File: src/rtl/uart_rx_pkg.sv
// uart_rx_pkg
//   Shared definitions for the UART receiver: FSM state codes (3-bit code
//   space shared with the transmitter side, S_DATA added at the end) and the
//   data-length encoding helper.
//   No ports; import with "import uart_rx_pkg::*;".
package uart_rx_pkg;

    typedef enum logic [2:0] {
        S_IDLE   = 3'd0,
        S_START  = 3'd1,
        S_PARITY = 3'd2,
        S_STOP_2 = 3'd3,
        S_STOP   = 3'd4,
        S_DATA   = 3'd5
    } state_t;

    // Length field encodes the number of data bits minus six.
    localparam logic [3:0] LEN_BASE = 4'd6;

    function automatic logic [3:0] data_bits(input logic [1:0] len);
        return {2'b00, len} + LEN_BASE;
    endfunction

endpackage

File: src/rtl/uart_sync.sv
// uart_sync
//   Two-flop synchronizer for an asynchronous input line. Both stages reset to
//   RESET_VAL so an idle-high line reads as idle straight out of reset.
//   Ports:
//     i_clk  clock
//     i_rst  synchronous active-high reset
//     i_d    asynchronous input
//     o_q    synchronized output (two i_clk cycles of latency)
module uart_sync #(
    parameter logic RESET_VAL = 1'b1
) (
    input  logic i_clk,
    input  logic i_rst,
    input  logic i_d,
    output logic o_q
);

    logic meta_q, meta_d;
    logic sync_q, sync_d;

    always_comb begin
        meta_d = i_d;
        sync_d = meta_q;
    end

    always_ff @(posedge i_clk) begin
        if (i_rst) begin
            meta_q <= RESET_VAL;
            sync_q <= RESET_VAL;
        end else begin
            meta_q <= meta_d;
            sync_q <= sync_d;
        end
    end

    assign o_q = sync_q;

endmodule

File: src/rtl/uart_rx.sv
// uart_rx
//   UART receiver. Oversamples the synchronized RX line on i_ce ticks, deframes
//   start / 6-9 data bits (LSB first) / optional parity / 1 or 2 stop bits and
//   holds one word until i_read.
//   Ports:
//     i_clk, i_rst           clock, synchronous active-high reset
//     i_ce                   oversample tick (OVERSAMPLE x baud)
//     i_rx                   asynchronous RX line, idle high
//     i_length               data bits = i_length + 6
//     i_stop2, i_parity      two stop bits / parity present
//     i_odd                  odd parity (0 = even)
//     i_read                 consume the held word, clears valid and flags
//     o_data                 held word, right-justified
//     o_valid                word held
//     o_parity_err           parity mismatch of held word
//     o_frame_err            a stop bit of the held word sampled low
//     o_overrun              a word was dropped while o_valid was set
//     o_busy                 frame in progress
module uart_rx
    import uart_rx_pkg::*;
#(
    parameter int OVERSAMPLE = 16
) (
    input  logic       i_clk,
    input  logic       i_rst,
    input  logic       i_ce,
    input  logic       i_rx,
    input  logic [1:0] i_length,
    input  logic       i_stop2,
    input  logic       i_parity,
    input  logic       i_odd,
    input  logic       i_read,
    output logic [8:0] o_data,
    output logic       o_valid,
    output logic       o_parity_err,
    output logic       o_frame_err,
    output logic       o_overrun,
    output logic       o_busy
);

    localparam logic [3:0] CNT_LAST  = 4'(OVERSAMPLE - 1);
    localparam logic [3:0] CNT_EARLY = 4'(OVERSAMPLE / 2 - 1);
    localparam logic [3:0] CNT_MID   = 4'(OVERSAMPLE / 2);
    localparam logic [3:0] CNT_LATE  = 4'(OVERSAMPLE / 2 + 1);

    logic   rx_s;
    state_t state_q, state_d;
    logic [3:0] cnt_q, cnt_d;
    logic [3:0] bit_q, bit_d;
    logic [8:0] shreg_q, shreg_d;
    logic [1:0] maj_q, maj_d;
    logic       mid_q, mid_d;
    logic       prev_q, prev_d;
    logic       armed_q, armed_d;
    logic [1:0] warm_q, warm_d;
    logic [1:0] len_q, len_d;
    logic       stop2_q, stop2_d, par_q, par_d, odd_q, odd_d;
    logic       fr_perr_q, fr_perr_d, fr_ferr_q, fr_ferr_d;
    logic [8:0] data_q, data_d;
    logic       valid_q, valid_d, perr_q, perr_d, ferr_q, ferr_d, ovr_q, ovr_d;
    logic       sample_bit, bit_tick, done;

    uart_sync #(.RESET_VAL(1'b1)) u_sync (
        .i_clk (i_clk),
        .i_rst (i_rst),
        .i_d   (i_rx),
        .o_q   (rx_s)
    );

    // Majority of the two stored samples and the live one at the decision tick.
    assign sample_bit = (maj_q[0] & maj_q[1]) | (maj_q[0] & rx_s) | (maj_q[1] & rx_s);

    // The decision tick only counts once the mid sample of the current bit has
    // been taken; this masks the counter passing CNT_LATE right after the
    // realignment at start confirmation.
    assign bit_tick = i_ce && (cnt_q == CNT_LATE) && mid_q;

    // The synchronizer output reflects the real line only after warm_q fills.
    // Start detection is armed once the line has genuinely been seen high, so
    // a line held low from reset cannot fake a falling edge.
    always_comb begin
        state_d   = state_q;
        cnt_d     = cnt_q;
        bit_d     = bit_q;
        shreg_d   = shreg_q;
        maj_d     = maj_q;
        mid_d     = mid_q;
        prev_d    = prev_q;
        len_d     = len_q;
        stop2_d   = stop2_q;
        par_d     = par_q;
        odd_d     = odd_q;
        fr_perr_d = fr_perr_q;
        fr_ferr_d = fr_ferr_q;
        done      = 1'b0;
        warm_d    = {warm_q[0], 1'b1};
        armed_d   = armed_q | (warm_q[1] & rx_s);

        if (i_ce) begin
            prev_d = rx_s;
            cnt_d  = (cnt_q == CNT_LAST) ? 4'd0 : cnt_q + 4'd1;
            if (cnt_q == CNT_EARLY) maj_d[0] = rx_s;
            if (cnt_q == CNT_MID) begin
                maj_d[1] = rx_s;
                mid_d    = 1'b1;
            end
            if (bit_tick) mid_d = 1'b0;

            unique case (state_q)
                S_IDLE: begin
                    if (armed_q && prev_q && !rx_s) begin
                        state_d = S_START;
                        cnt_d   = 4'd0;
                    end
                end
                S_START: begin
                    if (cnt_q == CNT_EARLY) begin
                        if (rx_s) begin
                            state_d = S_IDLE;
                        end else begin
                            // Realign so the start centre sits at CNT_MID-1;
                            // every later bit centre then lands on CNT_MID.
                            state_d   = S_DATA;
                            cnt_d     = CNT_LATE;
                            mid_d     = 1'b0;
                            bit_d     = 4'd0;
                            shreg_d   = 9'd0;
                            fr_perr_d = 1'b0;
                            fr_ferr_d = 1'b0;
                            len_d     = i_length;
                            stop2_d   = i_stop2;
                            par_d     = i_parity;
                            odd_d     = i_odd;
                        end
                    end
                end
                S_DATA: begin
                    if (bit_tick) begin
                        shreg_d = {sample_bit, shreg_q[8:1]};
                        bit_d   = bit_q + 4'd1;
                        if (bit_q == data_bits(len_q) - 4'd1)
                            state_d = par_q ? S_PARITY : (stop2_q ? S_STOP_2 : S_STOP);
                    end
                end
                S_PARITY: begin
                    if (bit_tick) begin
                        fr_perr_d = sample_bit ^ (^shreg_q) ^ odd_q;
                        state_d   = stop2_q ? S_STOP_2 : S_STOP;
                    end
                end
                S_STOP_2: begin
                    if (bit_tick) begin
                        if (!sample_bit) fr_ferr_d = 1'b1;
                        state_d = S_STOP;
                    end
                end
                S_STOP: begin
                    if (bit_tick) begin
                        done    = 1'b1;
                        state_d = S_IDLE;
                    end
                end
                default: state_d = S_IDLE;
            endcase
        end
    end

    // Holding register: i_read clears it; a completing frame loads it when
    // empty or when being read in the same cycle, otherwise flags an overrun.
    always_comb begin
        data_d  = data_q;
        valid_d = valid_q;
        perr_d  = perr_q;
        ferr_d  = ferr_q;
        ovr_d   = ovr_q;
        if (i_read) begin
            valid_d = 1'b0;
            perr_d  = 1'b0;
            ferr_d  = 1'b0;
            ovr_d   = 1'b0;
        end
        if (done) begin
            if (!valid_q || i_read) begin
                data_d  = shreg_q >> (2'd3 - len_q);
                valid_d = 1'b1;
                perr_d  = fr_perr_q;
                ferr_d  = fr_ferr_q | ~sample_bit;
            end else begin
                ovr_d = 1'b1;
            end
        end
    end

    // State and datapath registers.
    always_ff @(posedge i_clk) begin
        if (i_rst) begin
            state_q   <= S_IDLE;
            cnt_q     <= 4'd0;
            bit_q     <= 4'd0;
            shreg_q   <= 9'd0;
            maj_q     <= 2'b11;
            mid_q     <= 1'b0;
            prev_q    <= 1'b1;
            armed_q   <= 1'b0;
            warm_q    <= 2'b00;
            len_q     <= 2'd0;
            stop2_q   <= 1'b0;
            par_q     <= 1'b0;
            odd_q     <= 1'b0;
            fr_perr_q <= 1'b0;
            fr_ferr_q <= 1'b0;
            data_q    <= 9'd0;
            valid_q   <= 1'b0;
            perr_q    <= 1'b0;
            ferr_q    <= 1'b0;
            ovr_q     <= 1'b0;
        end else begin
            state_q   <= state_d;
            cnt_q     <= cnt_d;
            bit_q     <= bit_d;
            shreg_q   <= shreg_d;
            maj_q     <= maj_d;
            mid_q     <= mid_d;
            prev_q    <= prev_d;
            armed_q   <= armed_d;
            warm_q    <= warm_d;
            len_q     <= len_d;
            stop2_q   <= stop2_d;
            par_q     <= par_d;
            odd_q     <= odd_d;
            fr_perr_q <= fr_perr_d;
            fr_ferr_q <= fr_ferr_d;
            data_q    <= data_d;
            valid_q   <= valid_d;
            perr_q    <= perr_d;
            ferr_q    <= ferr_d;
            ovr_q     <= ovr_d;
        end
    end

    assign o_data       = data_q;
    assign o_valid      = valid_q;
    assign o_parity_err = perr_q;
    assign o_frame_err  = ferr_q;
    assign o_overrun    = ovr_q;
    assign o_busy       = (state_q != S_IDLE);

endmodule

File: config.mk
export PLATFORM = asap7
export DESIGN_NAME = uart_rx
export DESIGN_NICKNAME = d
export VERILOG_FILES = /design/src/rtl/uart_rx_pkg.sv /design/src/rtl/uart_sync.sv /design/src/rtl/uart_rx.sv
export SDC_FILE = /design/constraint.sdc
export NUM_CORES = 1
export LEC_CHECK = 0
export ABC_AREA = 1
export ABC_CLOCK_PERIOD_IN_PS = 350
export BUFFER_PORTS_ARGS = -buffer_cell BUFx2_ASAP7_75t_R
export CORE_MARGIN = 1.5
export CORE_UTILIZATION = 30
export CORNER = BC
export DETAILED_ROUTE_END_ITERATION = 7
export SLEW_MARGIN = 20
export SYNTH_ARGS = -nofsm -noshare
export SYNTH_HDL_FRONTEND = slang
export SYNTH_SLANG_ARGS = --single-unit
File: constraint.sdc
# times in ps, capacitances in fF
create_clock -name i_clk -period 350 [get_ports i_clk]
set_input_delay 70 -clock i_clk [delete_from_list [all_inputs] [get_ports i_clk]]
set_output_delay 70 -clock i_clk [all_outputs]
set_load 5 [all_outputs]
-- Yosys cells after proc, flatten, opt, wreduce, memory -nomap -nowiden
Index checks and enable logic that the tools add are counted.
Widths: inputs -> output; s select.
- register bits after elaboration: 49
- input port bits: 10
- output and inout bits: 14
- word-level logic and storage cells: 134
- add/subtract/negate cells: 5
- eq/ne operators: 19
- shift-type cells: 1
- multiplexer cells: 52
- bitwise logic cells: 12
- reductions and logical operators: 21
- operators with widths (operator ; count):
    $mux 3 ; 10
    $mux 4 ; 7
    $mux 9 ; 3
    $mux 1 ; 26
    $ne 2x2->1 const B ; 9
    $pmux 3 s6 ; 1
    $pmux 9 s2 ; 1
    $pmux 4 s2 ; 2
    $eq 4x4->1 const B ; 3
    $reduce_and 5->1 ; 2
    $reduce_xor 9->1 ; 1
    $shr 9x2->9 ; 1
    $add 4x1->4 const B ; 2
    $reduce_and 8->1 ; 1
    $eq 3x2->1 const B ; 2
    $eq 3x3->1 const B ; 2
    $reduce_and 2->1 ; 3
    $reduce_and 6->1 ; 1
    $reduce_bool 2->1 ; 3
    $add 2x3->4 const B ; 1
    $and 1x1->1 ; 4
    $eq 4x3->1 const B ; 1
    $eq 4x4->1 ; 1
    $logic_and 1x1->1 ; 4
    other kinds (12) ; 19

-- Longest topological paths before layout
Gate-level depths: netlist of the first run.
- word-level depth: 7
- mapped depth: 9
- gate-level depth less buffers: 8

-- Cells and area by module
Synthesis of the first run repeated with hierarchy kept, for this count alone.
- cell total of the unflattened synthesis: 357
- area, all modules: 43.973 µm²
- modules (own cells, without submodules) (module ; times used ; cells an instance ; area an instance (µm²) ; seq. area each (µm²)):
    uart_rx ; 1 ; 350 ; 43.069 ; 13.705
    uart_sync ; 1 ; 7 ; 0.904 ; 0.583

-- Worst setup path after synthesis of the first run
OpenSTA, ideal clock, no wires.
- path type: input -> register
- start: input i_ce
- end: register perr_q, in the netlist o_parity_err
- library setup time: 15.2 ps
- arrival: 203.8 ps
- data required time: 334.8 ps
- setup slack: 131.0 ps
- stages on the path: 9
- buffers on the path: 2
- cells stage by stage: BUFx6f -> INVx6 -> OR3x1 -> NOR2x2 -> AND2x4 -> OAI21x1 -> BUFx6f -> OA21x2 -> NOR2x2
- longest elaborated chain between the ends: 6
- ends and longest elaborated chain (element ; line ; RTL):
    start, declared ; uart_rx.sv:26 ; input logic i_ce,
    $logic_and 1x1->1 (2 in a row) ; uart_rx.sv:76 ; assign bit_tick = i_ce && (cnt_q == CNT_LATE) && mid_q;
    $mux 1 ; uart_rx.sv:158 ; if (bit_tick) begin
    $mux 1 ; uart_rx.sv:109 ; unique case (state_q)
    $mux 1 * ; uart_rx.sv:99 ; if (i_ce) begin
    $mux 1 * ; uart_rx.sv:182 ; if (done) begin
    end signal, assigned ; uart_rx.sv:235 ; perr_q <= perr_d;
    end, declared ; uart_rx.sv:60 ; logic valid_q, valid_d, perr_q, perr_d, ferr_q, ferr_d, ovr_q, ovr_d;
Every way passes the cells marked *; elsewhere a longest branch is shown, timed or not.
A chain may end at the register's enable or synchronous reset.

-- Worst setup path in the final report of the first run
- start: register state_q[2]
- end: register bit_q[0]
- longest elaborated chain between the ends: 3
- elaborated cells between the ends (all ways): 8
- those cells by class: eq/ne: 5; mux: 1; reduce/logical: 2
- ends and longest elaborated chain (element ; line ; RTL):
    start, declared ; uart_rx.sv:47 ; state_t state_q, state_d;
    start signal, assigned ; uart_rx.sv:218 ; state_q <= state_d;
    $eq 3x1->1 or $eq 3x3->1 (tied branches) ; uart_rx.sv:109 ;
    $ne 2x2->1 (no line) or $reduce_bool 2->1 (tied branches) ; n/a ;
    $reduce_and 5->1 (no line) ; n/a ;
    end signal, assigned ; uart_rx.sv:220 ; bit_q <= bit_d;
    end, declared ; uart_rx.sv:49 ; logic [3:0] bit_q, bit_d;
Parallel ways exist; a longest one is shown, timed or not.

==> summary.md, run 1 <==
| Metric | Value |
|---|---|
| Status | finished clean |
| Setup Viol. Count Final | 0 |
| PwrDens | 8071 nW/um2 |
| Starting DRT DRC Count | 55 |
| Synth top area cells | DFFHQNx1, OAI21x1, AOI21x1, NAND2x1, NOR2x1 |
| Cell variety after synth | 32 |
| Drc violations | 0 |
| Worst setup EP type | register |
| R2R setup slack | 101 ps |
| Clock Sinks | 49 |
| Final hold vios | 0 |
| # Post-CTS Setup Buffers | 0 |
| Max_cap viols | 0 |
| Final Instance Count excl. Fillers | 461 |
| Average cell area after synthesis | 0.1219 um2 |
| Period utilization | 71.05% |
| Synth cell count leaders | DFFHQNx1, INVx1, NAND2x1 |
| Gate power share | 13.4% |
| Post-CTS sizing | 0 |
| Placed inst area | 46.42 um2 |
| First-pass GRT wire length | 1208 um |
| Worst hold margin | 31.79 ps |
| Die height | 15.03 um |
| Synth async-reset ratio | 0% |
| Yosys top cell by area | DFFHQNx1 |
| Slew @ Worst Pin | 116.7 ps |
| Worst skew pair latency | 44 ps |
| Fill count | 703 |
| Top_reg_cell synth | DFFHQNx1 |
| Die area | 225.8 um2 |
| Clock H-tree levels | 2 |
| Pre-CTS setup slack | 68.90 ps |
| Seq/Total Area, Yosys | 32.92% |
| Maximum number of pins on one net before global-route repair | 28 |
| Total leakage power | 29.34 nW |
| Crit path launch type | register |
| Critical Path RT | 387 ps |
| Switch share | 27.45% |
| Crit Path Class | register to register |
| DR pass1 iterations | 3 |
| Setup TNS | 0 ps |
| Most common cell in the netlist | DFFHQNx1 |
| Tmin final | 248.7 ps |
| Mapped Nets | 366 |
| CTS Root Buffer Type | BUFx4 |
| Number of hold buffers added after CTS | 0 |
| Sequential share of power | 57.4% |
| Design Area, Final | 47.12 um2 |
| GP Congestion | 0.5199 |
| I/O Pins | 24 |
| Cell area after synthesis | 43.41 um2 |
| P_sw | 0.1044 mW |
| Slew HR | 63.52% |
| # nets final | 383 |
| Routed WL | 713 um |
| Gr ovfl total | 0 |
| Vias in the first global route | 2,639 |
| WL/cell | 1.547 um |
| Core ar. | 142.4 um2 |
| Cell Rows | 44 |
| Yosys warnings | 1 |
| Port Buffers | 23 |
| Busiest grt layer | M2 |
| Via density | 5.872 |
| CTS Buffer Depth | 2 |
| Fmax | 4021 MHz |
| Final Slew Violations | 0 |
| Share of layout cells above drive strength 1 | 26.01% |
| HPWL after DPL | 539.4 um |
| P&R area growth vs syn | 8.565% |
| Cts bufs inserted | 5 |
| Crit path arrival time | 286 ps |
| CTS tree | built |
| Post-synth top area share | 32.92% |
| Critical-path maximum fanout | 17 |
| Final setup margin | 101.3 ps |
| M3 Use GR | 7.833% |
| GR M2 Demand/Resource | 9.485% |
| Unrepaired setup endpoints after global routing | false |
| Diode count | 0 |
| GR Layer Usage M4 | 0.7970% |
| Die W | 15.03 um |
| Clock power share | 29.2% |
| Via Count | 2,707 |
| Cells after Synth | 356 |
| Number of synthesized register bits | 49 |
| Worst Skew | 3.343 ps |
| ANT nets after route | 0 |
| Design internal power | 0.2759 mW |
| Hold Path Class | register to register |
| Starting density of the core | 30.48% |
| Worst-path clk slew | 21 ps |
| Placed insts | 454 |
| Max IR drop VDD | 0.002064 V |
| Core Util, Final | 33.09% |
| Total Routing Usage GR | 3.989% |
| Overall Power | 0.3803 mW |
final timing paths:
kind / from / endpoint / cells past startpoint
worst max-delay path: state_q[2] / bit_q[0] / 8
worst min-delay path: u_sync.meta_q / u_sync.o_q / 1
worst min register to register: u_sync.meta_q / u_sync.o_q / 1
worst max register to register: state_q[2] / bit_q[0] / 8
cells by family (layout without fill, tap and decap cells):
logic type	count (synthesis)	count (layout)	share of synthesized area, %
compound gates	108	108	27.31
simple gates	115	115	25.03
xor+xnor	15	15	5.542
buf+inv	68	85	8.902
fa+ha+maj	1	1	0.3023
flops	49	49	32.92
placed cells by master, fill, tap and decap left out, types with 20 or more instances in the layout:
cell	instances
OAI21x1	34
BUFx2	24
AOI21x1	33
INVx1	48
NAND2x1	36
DFFHQNx1	49
NOR2x1	32
AND2x2	20
AO21x1	23
flip-flops by register name, indices dropped and copies added (netlist names), 2 cells and up:
signal   cells
state_q      3
warm_q       2
shreg_q      9
bit_q        4
cnt_q        4
len_q        2
maj_q        2
o_data       9
metal layers:
| layer | share of wire [%] | wire, um |
|---|---|---|
| M2 | 47 | 332 |
| M3 | 46 | 328 |
| M4 | 4.6 | 33 |
| M5 | 2.5 | 18 |
| M6 | 0 | 0 |
| M7 | 0 | 0 |
worst max-delay path, cell delays in order (launching register included):
cell      delay, ps
DFFHQNx1         53
INVx2            14
NAND2x1          16
NOR2x2           30
INVx2            15
NOR2x2           32
NOR2x2           42
AO21x1           28
NOR2x1            7
cell type report:
cell class	instances	area, um2	share of cell area [%]
inverter	53	2.464	5.229
clock buffer	7	0.6998	1.485
timing repair buffer	25	1.852	3.929
tap	88	2.566	5.446
multi-input combinational	239	25.25	53.59
sequential	49	14.29	30.32
power groups by stage:
stage | registers, mW | clock network (mW) | logic (mW)
after floorplan | 0.226 | 0 | 0.0459
after global placement | 0.227 | 0 | 0.0512
after detailed placement | 0.227 | 0 | 0.0513
after CTS | 0.218 | 0.115 | 0.0514
after global routing | 0.218 | 0.121 | 0.0536
final | 0.218 | 0.111 | 0.0510
No activity file was read; power rests on OpenSTA's default activity.
==> inputs of run 2 (changes only) <==
--- a/config.mk
+++ b/config.mk
@@ -6,7 +6,7 @@
 export NUM_CORES = 1
 export LEC_CHECK = 0
 export ABC_AREA = 1
-export ABC_CLOCK_PERIOD_IN_PS = 350
+export ABC_CLOCK_PERIOD_IN_PS = 230
 export BUFFER_PORTS_ARGS = -buffer_cell BUFx2_ASAP7_75t_R
 export CORE_MARGIN = 1.5
 export CORE_UTILIZATION = 30
==> constraint.sdc (replaced) <==
# times in ps, capacitances in fF
create_clock -name i_clk -period 230 [get_ports i_clk]
set_input_delay 46 -clock i_clk [delete_from_list [all_inputs] [get_ports i_clk]]
set_output_delay 46 -clock i_clk [all_outputs]
set_load 5 [all_outputs]
==> run 2 against run 1 <==
  * Sequential power up 51%
  * Final area up 2.1%
  * Worst hold slack worse by 18 ps
  * Die area unchanged
==> summary.md, run 2 (synthesis gave the netlist of run 1 again) <==
| Metric | Value |
|---|---|
| Worst Skew | 3.531 ps (+0.1876 ps) |
| First-pass GRT wire length | 1246 um (+3.1%) |
| Vias in the first global route | 2,689 (+1.9%) |
| Post-CTS sizing | 0 (unchanged) |
| Register Area | 14.29 um2 (unchanged) |
| Starting DRT DRC Count | 74 (+35%) |
| Worst setup EP type | primary output |
| Clock H-tree levels | 2 (unchanged) |
| Cts bufs inserted | 5 (unchanged) |
| Switch share | 27.83% (+0.38 points) |
| Cell Rows | 44 (unchanged) |
| Final hold vios | 0 (unchanged) |
| Sequential share of power | 56.1% (-1.3 points) |
| Final Slew Violations | 0 (unchanged) |
| Most frequent cells in the layout | DFFHQNx1, INVx1, NAND2x1 |
| Worst-path clk slew | 22 ps (about the same) |
| Setup TNS | 0 ps (unchanged) |
| Share of layout cells above drive strength 1 | 27.94% (+1.9 points) |
| Die height | 15.03 um (unchanged) |
| Critical-path maximum fanout | 3 (-14) |
| Max IR drop VDD | 0.002679 V (+30%) |
| P&R area growth vs syn | 10.82% |
| Routed WL | 728 um (+2.1%) |
| WL/cell | 1.546 um (about the same) |
| Hold Path Class | input pin to register |
| Total leakage power | 30.64 nW (+4.4%) |
| Fmax | 4559 MHz |
| PwrDens | 12,230 nW/um2 (+52%) |
| Core ar. | 142.4 um2 (unchanged) |
| Unrepaired setup endpoints after global routing | false |
| Total Routing Usage GR | 4.139% (+0.15 points) |
| Placed inst area | 47.33 um2 (+1.9%) |
| Slew @ Worst Pin | 80.79 ps (-35.96 ps) |
| P_sw | 0.1638 mW (+57%) |
| CTS tree | built |
| Setup Viol. Count Final | 0 (unchanged) |
| Via density | 5.900 (+0.48%) |
| Critical Path RT | 184 ps (-203 ps) |
| Period utilization | 95.37% |
| M4 routed WL | 33 um (unchanged) |
| Clock Sinks | 49 (unchanged) |
| Commonest non-fill, non-tap cell in the layout | DFFHQNx1 |
| M2 WL | 330 um (-0.60%) |
| Gate power share | 14.0% (+0.6 points) |
| Footprint of the multi-input gates | 25.25 um2 (unchanged) |
| CTS Buffer Depth | 2 (unchanged) |
| Gr ovfl total | 0 (unchanged) |
| # nets final | 392 (+2.3%) |
| Diode count | 0 (unchanged) |
| Routed length on M3 | 346 um (+5.5%) |
| Max_cap viols | 0 (unchanged) |
| Crit path arrival time | 173 ps (-112 ps) |
| Design internal power | 0.4247 mW (+54%) |
| Crit Path Class | register to primary output |
| Via Count | 2,779 (+2.7%) |
| Design Area, Final | 48.10 um2 (+2.1%) |
| GP Congestion | 0.5111 (-1.7%) |
| Clock power share | 29.9% (+0.7 points) |
| Core Util, Final | 33.77% (+0.69 points) |
| I/O Pins | 24 (unchanged) |
| Die W | 15.03 um (unchanged) |
| Tmin final | 219.3 ps |
| DR top layer | M5 |
| Worst hold margin | 13.30 ps (-18.49 ps) |
| # Post-CTS Setup Buffers | 0 (unchanged) |
| CTS Root Buffer Type | BUFx4 |
| ANT nets after route | 0 (unchanged) |
| Drc violations | 0 (unchanged) |
| Slew HR | 74.75% (+11 points) |
| Crit path launch type | register |
| Maximum number of pins on one net before global-route repair | 23 (-18%) |
| Number of hold buffers added after CTS | 0 (unchanged) |
| DR pass1 iterations | 2 (-1) |
| HPWL after DPL | 563.1 um (+4.4%) |
| Port Buffers | 23 (unchanged) |
| Die area | 225.8 um2 (unchanged) |
| Worst skew pair latency | 44 ps (about the same) |
| Status | finished clean |
| Fill count | 705 (+0.28%) |
| Starting density of the core | 30.48% (unchanged) |
## run 2: worst max-delay path: stages, from the launching register on
cell and delay [ps]:
DFFHQNx1 46, BUFx3 19, AND3x1 26, INVx1 13, BUFx2 22
## run 2: final cells by class
cell class / instances / area share (%)
clock buffers: 7 / 1.455
clock inverters: 1 / 0.1516
inverters: 53 / 5.123
multi-input cells: 239 / 52.50
flip-flops and latches: 49 / 29.71
well taps: 88 / 5.335
repair buffers: 34 / 5.729
## run 2: power groups by stage
stage	Clock, mW	Combinational (mW)	Sequential [mW]
6_report	0.176	0.0824	0.330
2_1_floorplan	0	0.0698	0.344
3_3_place_gp	0	0.0827	0.343
3_5_place_dp	0	0.0828	0.343
5_1_grt	0.191	0.0864	0.330
4_1_cts	0.181	0.0830	0.330
## run 2: path summary, 6_finish.rpt
kind | cells after the start | endpoint | slack [ps] | start
hold reg to reg | 1 | u_sync.o_q | 31 | u_sync.meta_q
setup / recovery | 4 | o_busy | 11 | state_q[0]
hold / removal | 2 | u_sync.meta_q | 13 | i_rx
setup reg to reg | 6 | odd_q | 34 | state_q[0]
## run 2: metrics by stage
stage	setup WS (ps)	instances	total power, mW
floorplan	34.98	356	0.4135
global placement	17.28	463	0.4259
detailed placement	15.20	463	0.4260
CTS	11.09	471	0.5944
global route	5.459	471	0.6081
finish	10.66	471	0.5885
## run 2: routing by layer
metal | track usage, % | vias to the layer above
M5 | 1.293 | 0
M1 | - | 1190
M3 | 8.153 | 77
M7 | 0 | -
M4 | 0.9356 | 15
M2 | 9.679 | 1497
M6 | 0 | 0
==> inputs of run 3 (changes only) <==
--- a/config.mk
+++ b/config.mk
@@ -12,6 +12,7 @@
 export CORE_UTILIZATION = 30
 export CORNER = BC
 export DETAILED_ROUTE_END_ITERATION = 7
+export GPL_TIMING_DRIVEN = 0
 export SLEW_MARGIN = 20
 export SYNTH_ARGS = -nofsm -noshare
 export SYNTH_HDL_FRONTEND = slang
==> run 3 against run 2 <==
  * Power decreased by 0.89%
  * Global-route usage increased by 0.11 points
  * Clock skew decreased by 0.29 ps
  * Clock power decreased by 3%
  * Die area unchanged
  * Combinational power decreased by 1%
  * Final area increased by 0.27%
  * Via count increased by 0.68%
  * Critical path type unchanged
==> summary.md, run 3 (synthesis gave the netlist of run 1 again) <==
| Metric | Value |
|---|---|
| Unrepaired setup endpoints after global routing | false |
| Cell Rows | 44 (unchanged) |
| M2 WL | 336 um (+1.8%) |
| Clock Sinks | 49 (unchanged) |
| HPWL after DPL | 599.2 um (+6.4%) |
| CTS tree | built |
| Commonest non-fill, non-tap cell in the layout | DFFHQNx1 |
| Fill count | 692 (-1.8%) |
| CP Cell Sequence | AND3x1, INVx1, BUFx2 |
| Most frequent cells in the layout | DFFHQNx1, INVx1, NAND2x1 |
| Die height | 15.03 um (unchanged) |
| ANT nets after route | 0 (unchanged) |
| Final hold vios | 0 (unchanged) |
| Starting DRT DRC Count | 25 (-66%) |
| Critical Path RT | 184 ps (about the same) |
| Crit Path Class | register to primary output |
| Via density | 5.915 (+0.26%) |
| Number of hold buffers added after CTS | 0 (unchanged) |
| Fmax | 4726 MHz (+3.7%) |
| WL/cell | 1.600 um (+3.5%) |
| Overall Power | 0.5833 mW (-0.89%) |
| R2R setup slack | 23 ps (-10 ps) |
| P&R area growth vs syn | 11.12% |
| M4 routed WL | 33 um (unchanged) |
| Max IR drop VDD | 0.003323 V (+24%) |
| Worst setup EP type | primary output |
| Diode count | 0 (unchanged) |
| Critical Path Max Stage Delay | 57 ps (+10 ps) |
| # Post-CTS Setup Buffers | 0 (unchanged) |
| Slew @ Worst Pin | 55.74 ps (-25.05 ps) |
| Total Routing Usage GR | 4.249% (+0.11 points) |
| Share of layout cells above drive strength 1 | 28.31% (+0.37 points) |
| PwrDens | 12,090 nW/um2 (-1.2%) |
| Total leakage power | 30.74 nW (+0.34%) |
| Placed insts | 465 (+0.43%) |
| Crit path launch type | register |
| Tmin final | 211.6 ps (-7.748 ps) |
| Routed WL | 757 um (+4.0%) |
| Gr ovfl total | 0 (unchanged) |
| Drc violations | 0 (unchanged) |
| Hold Path Class | input pin to register |
| Die area | 225.8 um2 (unchanged) |
| Port Buffers | 21 (-8.7%) |
| I/O Pins | 24 (unchanged) |
| Setup TNS | 0 ps (unchanged) |
| Cts bufs inserted | 5 (unchanged) |
| Critical-path maximum fanout | 4 (+1) |
| Via Count | 2,798 (+0.68%) |
| Period utilization | 92.00% (-3.4 points) |
| Core ar. | 142.4 um2 (unchanged) |
| Die W | 15.03 um (unchanged) |
| Slew HR | 82.58% (+7.8 points) |
| Status | finished clean |
| CTS Root Buffer Type | BUFx4 |
| DR pass1 iterations | 3 (+1) |
| Starting density of the core | 30.48% (unchanged) |
| CTS Buffer Depth | 2 (unchanged) |
| Routed length on M3 | 361 um (+4.3%) |
| Clock H-tree levels | 2 (unchanged) |
| Worst Skew | 3.236 ps (-0.2944 ps) |
| Vias in the first global route | 2,697 (+0.30%) |
| Slowest cell on the critical path | DFFHQNx1 |
| Final Instance Count excl. Fillers | 473 (+0.42%) |
| Register Area | 14.29 um2 (unchanged) |
| # nets final | 394 (+0.51%) |
| Worst skew pair latency | 44 ps (about the same) |
| Maximum number of pins on one net before global-route repair | 14 (-39%) |
| Footprint of the multi-input gates | 25.25 um2 (unchanged) |
| Max_cap viols | 0 (unchanged) |
| First-pass GRT wire length | 1270 um (+1.9%) |
| Crit path arrival time | 166 ps (-8 ps) |
| GP Congestion | 0.5151 (+0.78%) |
| Setup Viol. Count Final | 0 (unchanged) |
| Worst-path clk slew | 21 ps (about the same) |
| Final Slew Violations | 0 (unchanged) |
| Post-CTS sizing | 0 (unchanged) |
[run 3: routing by layer]
layer  vias to the layer above  share of wire [%]  track usage, %
M7                           -                  0               0
M6                           0                  0               0
M4                          22                4.4          0.8489
M1                        1194                  -               -
M2                        1508                 44           9.863
M3                          74                 48           8.420
M5                           0                3.2           1.455
[run 3: final cells by class]
class                      count  area share [%]
multi-input combinational    239           52.36
sequential                    49           29.63
tap                           88           5.320
inverter                      53           5.109
timing repair buffer          21           3.174
buffer                        15           2.902
clock buffer                   8           1.511
[run 3: worst paths after layout]
kind,from,end,cells past startpoint
setup / recovery,state_q[0],o_busy,3
hold / removal,i_rx,u_sync.meta_q,2
setup reg to reg,state_q[2],shreg_q[0],9
hold reg to reg,u_sync.meta_q,u_sync.o_q,1
[run 3: critical path, delay by kind of cell, from the launching register on]
family | cells | cell delay (ps)
simple gates | 1 | 30
buf+inv | 2 | 34
flops | 1 | 57
[run 3: stage by stage]
stage	utilization [%]	cell area (um2)	worst slack (ps)	hold slack [ps]
6_report	33.87	48.23	18.41	13.81
5_1_grt	33.87	48.23	12.21	12.23
4_1_cts	33.87	48.23	17.80	13.23
3_5_place_dp	33.35	47.50	23.18	30.81
3_3_place_gp	33.35	47.50	23.05	30.54
2_1_floorplan	-	43.40	34.98	30.38
[run 3: power by group]
group | total (mW) | leakage (nW) | switching (mW) | internal (mW)
combinational | 0.0812 | 22.3 | 0.0530 | 0.0282
sequential | 0.331 | 7.88 | 0.00570 | 0.326
clock | 0.171 | 0.511 | 0.102 | 0.0691
total | 0.583 | 30.7 | 0.160 | 0.423
